===== src/rtl/up_down_count_param.sv =====
`default_nettype none
// ============================================================================
// Module   : up_down_count_param
// Brief    : Paired up/down counter with programmable step, swap, synchronous
//            load, wrap-or-saturate arithmetic, registered terminal flags and
//            a combinational equality flag.
// Revision : 1.0 - initial release
// ============================================================================
module up_down_count_param #(
  parameter int                WIDTH     = 4,
  parameter int                SATURATE  = 0,
  parameter logic [WIDTH-1:0]  UP_INIT   = '0,
  parameter logic [WIDTH-1:0]  DOWN_INIT = '1
) (
  input  logic             Clock,
  input  logic             ResetN,
  input  logic             Enable,
  input  logic             Swap,
  input  logic             Load,
  input  logic [WIDTH-1:0] LoadValue,
  input  logic [WIDTH-1:0] Step,
  output logic [WIDTH-1:0] UpCountS,
  output logic [WIDTH-1:0] DownCountS,
  output logic             UpTerm,
  output logic             DownTerm,
  output logic             Match
);

  localparam logic [WIDTH-1:0] c_MAX = '1;
  localparam logic [WIDTH-1:0] c_MIN = '0;

  // Registered state
  logic [WIDTH-1:0] r_up_count;
  logic [WIDTH-1:0] r_down_count;
  logic             r_up_term;
  logic             r_down_term;

  // Arithmetic at WIDTH+1 bits: the extra MSB is the carry (up) or borrow (down)
  logic [WIDTH:0]   w_up_sum;
  logic [WIDTH:0]   w_down_diff;
  logic             w_up_ovf;
  logic             w_down_unf;
  logic [WIDTH-1:0] w_up_counted;
  logic [WIDTH-1:0] w_down_counted;

  // Next-state values selected by command priority
  logic [WIDTH-1:0] w_up_next;
  logic [WIDTH-1:0] w_down_next;
  logic             w_up_term_next;
  logic             w_down_term_next;

  assign w_up_sum    = {1'b0, r_up_count}   + {1'b0, Step};
  assign w_down_diff = {1'b0, r_down_count} - {1'b0, Step};
  assign w_up_ovf    = w_up_sum[WIDTH];
  // A borrow out of the extended subtraction is exactly Step > DownCountS
  assign w_down_unf  = w_down_diff[WIDTH];

  // Out-of-range behaviour is fixed at elaboration: clamp or keep modulo bits
  generate
    if (SATURATE != 0) begin : g_saturate
      assign w_up_counted   = w_up_ovf   ? c_MAX : w_up_sum[WIDTH-1:0];
      assign w_down_counted = w_down_unf ? c_MIN : w_down_diff[WIDTH-1:0];
    end else begin : g_wrap
      assign w_up_counted   = w_up_sum[WIDTH-1:0];
      assign w_down_counted = w_down_diff[WIDTH-1:0];
    end
  endgenerate

  // Command priority: Load, then Swap (qualified by Enable), then count, else hold.
  // Flags are pulses, so every path other than an out-of-range count clears them.
  always_comb begin
    w_up_next        = r_up_count;
    w_down_next      = r_down_count;
    w_up_term_next   = 1'b0;
    w_down_term_next = 1'b0;
    if (Load) begin
      w_up_next   = LoadValue;
      w_down_next = ~LoadValue;
    end else if (Enable && Swap) begin
      w_up_next   = r_down_count;
      w_down_next = r_up_count;
    end else if (Enable) begin
      // Step=0 naturally yields hold with no carry/borrow, so no special case
      w_up_next        = w_up_counted;
      w_down_next      = w_down_counted;
      w_up_term_next   = w_up_ovf;
      w_down_term_next = w_down_unf;
    end
  end

  // State register with asynchronous active-low reset to the init values
  always_ff @(posedge Clock or negedge ResetN) begin
    if (!ResetN) begin
      r_up_count   <= UP_INIT;
      r_down_count <= DOWN_INIT;
      r_up_term    <= 1'b0;
      r_down_term  <= 1'b0;
    end else begin
      r_up_count   <= w_up_next;
      r_down_count <= w_down_next;
      r_up_term    <= w_up_term_next;
      r_down_term  <= w_down_term_next;
    end
  end

  assign UpCountS   = r_up_count;
  assign DownCountS = r_down_count;
  assign UpTerm     = r_up_term;
  assign DownTerm   = r_down_term;
  // Equality follows the registers directly, with no extra latency
  assign Match      = (r_up_count == r_down_count);

endmodule
`default_nettype wire


===== config.mk =====
export PLATFORM = ihp-sg13g2
export DESIGN_NAME = up_down_count_param
export DESIGN_NICKNAME = d
export VERILOG_FILES = /design/src/rtl/up_down_count_param.sv
export SDC_FILE = /design/constraint.sdc
export NUM_CORES = 1
export LEC_CHECK = 0
export BUFFER_PORTS_ARGS = -buffer_cell sg13g2_buf_2
export CAP_MARGIN = 15
export CELL_PAD_IN_SITES_DETAIL_PLACEMENT = 1
export CELL_PAD_IN_SITES_GLOBAL_PLACEMENT = 2
export CORE_MARGIN = 20
export CORE_UTILIZATION = 30
export DETAILED_ROUTE_END_ITERATION = 8
export PLACE_DENSITY = 0.77
export SLEW_MARGIN = 5
export SYNTH_ARGS = -nofsm -noshare
export SYNTH_HDL_FRONTEND = slang
export SYNTH_SLANG_ARGS = --single-unit

===== constraint.sdc =====
create_clock -name Clock -period 1.1 [get_ports Clock]
set_clock_uncertainty 0.15 [all_clocks]
set_input_delay 0.33 -clock Clock [delete_from_list [all_inputs] [get_ports Clock]]
set_output_delay 0.33 -clock Clock [all_outputs]
set_load 0.01 [all_outputs]

* Yosys cells after proc, flatten, opt, wreduce, memory -nomap -nowiden
Cells that the tools add are included.
Storage, ports and cells: register bits 10, bits of input ports 13, output and inout port bits 11, word-level logic and storage cells 22
Operators by class: add/sub/neg operators 2, equality and inequality tests 1, multiplexer cells 12, bitwise operators 1, reductions and logical operators 2
Operator list (count):
- $mux 4 | 6
- $mux 1 | 6
- $add 4x4->5 | 1
- $sub 4x4->5 | 1
- $eq 4x4->1 | 1
- $not 4->4 | 1
- $reduce_bool 3->1 | 1
- $logic_and 1x1->1 | 1

* Depth between registers and ports, before layout
Gate-level depths: netlist of the first run.
depth in word-level cells 4, mapped depth 6, depth with buffers taken out 5

* Worst setup path after synthesis of the first run
OpenSTA, ideal clock, no wires.
path kind input-to-reg, start input port Step[1], end register r_up_count[3], in the netlist UpCountS[3], setup time 0.120 ns, data arrival time 0.943 ns, data required time 0.830 ns, path slack -0.113 ns, stages 6, buffers on the path 1, path through buf_8 -> a221oi_1 -> nor3_1 -> or2_2 -> nand4_1 -> and4_1
On the way: cells in the longest elaborated chain, start to end 4
Ends and longest elaborated chain:
- start, declared | RTL line 21 | input logic [WIDTH-1:0] Step,
- $add 4x4->5 | RTL line 52 | assign w_up_sum = {1'b0, r_up_count} + {1'b0, Step};
- $mux 4 | RTL line 82 | end else if (Enable) begin
- $mux 4 | RTL line 79 | end else if (Enable && Swap) begin
- $mux 4 | RTL line 76 | if (Load) begin
- end signal, assigned | RTL line 99 | r_up_count <= w_up_next;
- end, declared | RTL line 33 | logic [WIDTH-1:0] r_up_count;
No other way between the ends. The select of a mux whose other input is x is not followed. A chain may end at the register's enable or synchronous reset.

* Final worst setup path of the first run
start register r_up_count[1], in the netlist UpCountS[1], end output port Match
On the way: cells in the longest elaborated chain, start to end 1
Ends and longest elaborated chain:
- $eq 4x4->1 | RTL line 111 | assign Match = (r_up_count == r_down_count);
- end, declared | RTL line 26 | output logic Match
No other way between the ends.

==> results.json, run 1 <==
{
  "min_period_over_period": 1.12,
  "max_freq_ghz": 0.813,
  "crit_type": "reg -> out",
  "ys_ff_latch": 10,
  "holdCritPathClass": "in -> async",
  "hpwlAfterDp_um": 3930,
  "area_growth_pct": 49.9,
  "ys_seq_area_frac": 0.287,
  "worstMarginPinSlew_ps": 174,
  "wl_um": 4940,
  "clkSlewWorstSetupHoldPaths_ps": 40,
  "cts_buffers": 3,
  "clock_sinks": 10,
  "die_area_sq_um": 13300,
  "ios": 24,
  "viasPerCell": 5.95,
  "core.rowCount": 19,
  "grt.total_usage": 0.0491,
  "crit_required_ps": 620,
  "metal2_length_um": 2820,
  "die_x_um": 115,
  "violations": "setup timing",
  "min_period_ps": 1230,
  "max-cap-violations": 0,
  "yosys.area.top_type": "dfrbpq_1",
  "ys_warn_count": 1,
  "gp_congestion": 0.492,
  "tapCellCount": 0,
  "slew_viol_final": 0,
  "netlist_instances": 130,
  "wl_metal4_um": 106,
  "rsz0062_at_grt": "yes",
  "slew_headroom": 0.931,
  "diodes": 0,
  "cp_max_fo": 4,
  "cp.arrival_ps": 750,
  "clkLatencyLatePin_ps": 170,
  "cts-htree-levels": 1,
  "portBuffers": 23,
  "post-route-drc-count": 0,
  "yosys.area.top_type_share": 0.287,
  "final_antenna_net_count": 0,
  "mostFrequentLayoutCell": "buf_1",
  "cts_root_buf": "buf_4",
  "ir_drop_mv": 3.16,
  "synthesis.area_sq_um": 1710,
  "p_leak_nw": 175,
  "drt_iter0_markers": 77,
  "drv_fanout": 0,
  "drive_gt1_frac": 0.325,
  "cp-start-kind": "flip-flop",
  "p_per_area_nw_per_um2": 540,
  "pre_cts_slack_ps": -248,
  "setup_slack_ps": -130,
  "vias": 1189,
  "synth_area_leaders": "dfrbpq_1, xnor2_1, o21ai_1, buf_8, nand2_1",
  "grt_pass1_wl_um": 7700,
  "final_area_sq_um": 2560,
  "grt_remaining_overflow": 0,
  "tritoncts": "built",
  "first_pass_iters": 4,
  "core_sq_um": 5380,
  "n_fill_cell": 403,
  "initial_core_util": 0.317,
  "antenna_found_initial": 0,
  "setup_viol": 8,
  "syn_avg_cell_area_sq_um": 13.1,
  "syn_nets": 143,
  "routedWlPerCell_um": 24.7,
  "timing.final.hold_violations": 0,
  "tns_ps": -503,
  "worstSetupEndpointType": "output port",
  "clockBufferDepth": 2,
  "die_height_um": 115,
  "run_status": "finished, violations left",
  "post_dp_cell_area_sq_um": 2080,
  "wl_metal3_um": 2010,
  "grt_pass1_vias": 1240,
  "grt_max_degree": 9,
  "layout.cells.most_common_list": "buf_1, buf_2, o21ai_1, nand2_1",
  "final_nets": 215,
  "synth_cell_types": 28
}
report_power, final:
part | total [mW] | switching [mW] | internal [mW]
combinational | 0.615 | 0.276 | 0.339
clock | 0.179 | 0.0785 | 0.100
sequential | 0.590 | 0.0301 | 0.560
synth_stat cells:
library cell and count:
a221oi_1 2, dfrbpq_1 10, buf_1 1, and3_1 1
buf_8 5, nand4_1 8, inv_1 11, o21ai_1 15
nand2_1 16, xnor2_1 10, a21oi_1 9, nand3_1 12
a21o_1 2, nor2_1 8, a22oi_1 3, nand2b_1 2
nor4_1 1, or3_1 1, and2_1 1, or2_2 1
buf_4 2, or4_1 2, and4_1 1, or2_1 1
nor2b_1 1, nor3_1 2, mux2_1 1, nor2_2 1
routing by layer:
layer   track usage  share of wire  vias up
Metal1            -              -      608
Metal2        0.134           0.57      561
Metal3       0.0709           0.41       20
Metal4            0          0.021        0
Metal5            0              0        -
worst max-delay path, stage by stage (launching register included):
cell	delay, ps
dfrbpq_2	210
xnor2_1	120
nor4_2	140
buf_2	110
cell families (layout without fill, tap and decap cells):
kind of cell / count (synthesis) / after routing / share of synthesized area
AND/OR/NAND/NOR: 59 / 59 / 0.314
AO/OA/AOI/OAI: 31 / 31 / 0.178
buffers and inverters: 19 / 89 / 0.125
flip-flops: 10 / 10 / 0.287
multiplexers: 1 / 1 / 0.0106
XOR/XNOR: 10 / 10 / 0.0850
sequential cells by signal, indices dropped and copies added, names as in the netlist:
| signal | cells |
|---|---|
| DownTerm | 1 |
| UpCountS | 4 |
| DownCountS | 4 |
| UpTerm | 1 |
metrics by stage:
stage,utilization,instances,power [mW],hold WS (ps)
6_report,0.476,200,1.38,187
5_1_grt,0.476,200,1.46,184
4_1_cts,0.429,194,1.26,189
3_5_place_dp,0.388,188,1.00,288
3_3_place_gp,0.388,188,0.979,276
2_1_floorplan,-,130,0.849,181
path summary, 6_finish.rpt:
kind | slack [ps] | cells past startpoint | from | to
max | -130 | 3 | UpCountS[1]$_DFFE_PN0P_ | Match
min | 190 | 1 | ResetN | UpCountS[3]$_DFFE_PN0P_
max in group asynchronous | 410 | 2 | ResetN | DownCountS[0]$_DFFE_PN1P_
min in group Clock | 190 | 3 | LoadValue[0] | DownCountS[0]$_DFFE_PN1P_
min reg2reg | 270 | 3 | DownCountS[3]$_DFFE_PN1P_ | DownTerm$_DFF_PN0_
max reg2reg | -100 | 8 | UpCountS[2]$_DFFE_PN0P_ | UpCountS[3]$_DFFE_PN0P_
timing repair:
item                                    4_1_cts  5_1_grt
gates resized for setup                      27       31
pin swaps                                     7       20
hold buffers                                  0        0
setup buffers                                 5        8
endpoints found under the setup margin       13       17
gates cloned                                  0        0
endpoints found under the hold margin         0        0
area by class of cell:
cell class | instances | area (sq um) | share of cell area
flip-flops and latches | 10 | 504 | 0.197
inverters | 11 | 67.1 | 0.0262
multi-input cells | 101 | 1060 | 0.414
repair buffers | 75 | 885 | 0.346
clock buffers | 3 | 43.5 | 0.0170
Note: power is estimated with default switching activity, not from simulation.
==> inputs of run 2 (changes only) <==
--- a/config.mk
+++ b/config.mk
@@ -10,9 +10,9 @@
 export CELL_PAD_IN_SITES_DETAIL_PLACEMENT = 1
 export CELL_PAD_IN_SITES_GLOBAL_PLACEMENT = 2
 export CORE_MARGIN = 20
-export CORE_UTILIZATION = 30
+export CORE_UTILIZATION = 33
 export DETAILED_ROUTE_END_ITERATION = 8
-export PLACE_DENSITY = 0.77
+export PLACE_DENSITY = 0.8
 export SLEW_MARGIN = 5
 export SYNTH_ARGS = -nofsm -noshare
 export SYNTH_HDL_FRONTEND = slang
==> constraint.sdc (replaced) <==
create_clock -name Clock -period 1.2 [get_ports Clock]
set_clock_uncertainty 0.15 [all_clocks]
set_input_delay 0.36 -clock Clock [delete_from_list [all_inputs] [get_ports Clock]]
set_output_delay 0.36 -clock Clock [all_outputs]
set_load 0.01 [all_outputs]
==> results.json, run 2 (synthesis gave the netlist of run 1 again) <==
{
  "run_status": "finished, violations left",
  "violations": "setup timing",
  "slew_viol_final": 0,
  "grt_remaining_overflow": 0,
  "post-route-drc-count": 0,
  "setup_viol": 1,
  "core_sq_um": 4870,
  "register_area_sq_um": 501,
  "p_leak_nw": 156,
  "layout.cells.most_common_list": "buf_1, buf_2, nand2_1, o21ai_1, nand3_1",
  "n_fill_cell": 393,
  "p_clk_frac": 0.149,
  "clkSlewWorstSetupHoldPaths_ps": 40,
  "dp.cells": 180,
  "cp-start-kind": "flip-flop",
  "final_nets": 202,
  "metal2_length_um": 2480,
  "antenna_found_initial": 0,
  "routedWlPerCell_um": 23.7,
  "portBuffers": 23,
  "intPower_mw": 0.792,
  "worstMarginPinSlew_ps": 187,
  "viasPerCell": 5.76,
  "ios": 24,
  "cts-htree-levels": 1,
  "tapCellCount": 0,
  "vias": 1077,
  "min_period_over_period": 1.03,
  "tns_ps": -31.3,
  "grt_pass1_vias": 1207,
  "worstSetupEndpointType": "output port",
  "diodes": 0,
  "gp_congestion": 0.486,
  "wl_metal3_um": 1880,
  "die_height_um": 112,
  "hpwlAfterDp_um": 3570,
  "ir_drop_mv": 2.71,
  "cp.arrival_ps": 720,
  "grt_pass1_wl_um": 7170,
  "setup_slack_ps": -31.3,
  "crit_type": "reg -> out",
  "clkLatencyLatePin_ps": 170,
  "timing.final.hold_violations": 0,
  "grt.total_usage": 0.0507,
  "switching_share": 0.288,
  "cts_hold_buffers": 0,
  "power_mw": 1.11,
  "drv_fanout": 0,
  "rsz0062_at_grt": "yes",
  "clockBufferDepth": 2,
  "max_freq_ghz": 0.812,
  "cts_root_buf": "buf_4",
  "multi_input_area_sq_um": 1040,
  "crit_required_ps": 690,
  "wl_um": 4430,
  "wl_metal4_um": 65,
  "mostFrequentLayoutCell": "buf_1",
  "grt_max_degree": 9,
  "die_area_sq_um": 12500,
  "holdCritPathClass": "in -> async",
  "area_growth_pct": 28.5,
  "initial_core_util": 0.351,
  "final_antenna_net_count": 0,
  "cts_buffers": 3,
  "max-cap-violations": 0,
  "first_pass_iters": 4,
  "die_x_um": 112,
  "p_seq_frac": 0.481,
  "min_period_ps": 1230,
  "drive_gt1_frac": 0.257,
  "clock_sinks": 10,
  "drt_iter0_markers": 32,
  "r2r_slack_ps": 30,
  "p_per_area_nw_per_um2": 507,
  "pre_cts_slack_ps": -151,
  "slew_headroom": 0.925,
  "tritoncts": "built",
  "instances_no_fill": 187,
  "power_switching_mw": 0.320,
  "core.rowCount": 18,
  "cp_max_fo": 2,
  "combPwrFrac": 0.370
}
-- run 2: layout make-up --
class | instances | share of cell area
multi-input combinational | 101 | 0.472
inverter | 11 | 0.0273
clock buffer | 3 | 0.0199
sequential | 10 | 0.228
timing repair buffer | 62 | 0.252
-- run 2: metal layers --
layer | share of wire | track usage | vias up
Metal1 | - | - | 577
Metal2 | 0.56 | 0.131 | 489
Metal3 | 0.43 | 0.0779 | 11
Metal4 | 0.015 | 0.00118 | 0
Metal5 | 0 | 0 | -
-- run 2: worst paths after layout --
kind	start	end	cells past startpoint
max	UpCountS[0]$_DFFE_PN0P_	Match	3
min	ResetN	UpCountS[3]$_DFFE_PN0P_	1
max reg2reg	UpCountS[1]$_DFFE_PN0P_	UpCountS[3]$_DFFE_PN0P_	6
min reg2reg	DownCountS[3]$_DFFE_PN1P_	DownTerm$_DFF_PN0_	3
max in group asynchronous	ResetN	DownCountS[2]$_DFFE_PN1P_	2
min in group Clock	LoadValue[0]	UpCountS[0]$_DFFE_PN0P_	3
-- run 2: metrics by stage --
stage | instance area, sq um | util | hold WS, ps
detailed placement | 2020 | 0.416 | 299
global placement | 2020 | 0.416 | 299
finish | 2190 | 0.451 | 220
global route | 2190 | 0.451 | 208
CTS | 2110 | 0.433 | 213
floorplan | 1740 | - | 181
-- run 2: worst max-delay path, stage by stage, from the launching register on --
cell	delay, ps
dfrbpq_2	200
xnor2_1	110
nor4_2	130
buf_2	110
-- run 2: repair_timing --
action                     CTS  global route
setup endpoints to repair    3            10
gates resized for setup      8            12
setup buffers                2             2
pin swaps                    2            12
-- run 2: power by group through the flow --
stage	combinational, mW	clock [mW]	sequential [mW]
3_5_place_dp	0.363	0	0.538
2_1_floorplan	0.236	0	0.542
5_1_grt	0.457	0.187	0.540
3_3_place_gp	0.351	0	0.537
4_1_cts	0.380	0.171	0.537
6_report	0.411	0.166	0.535
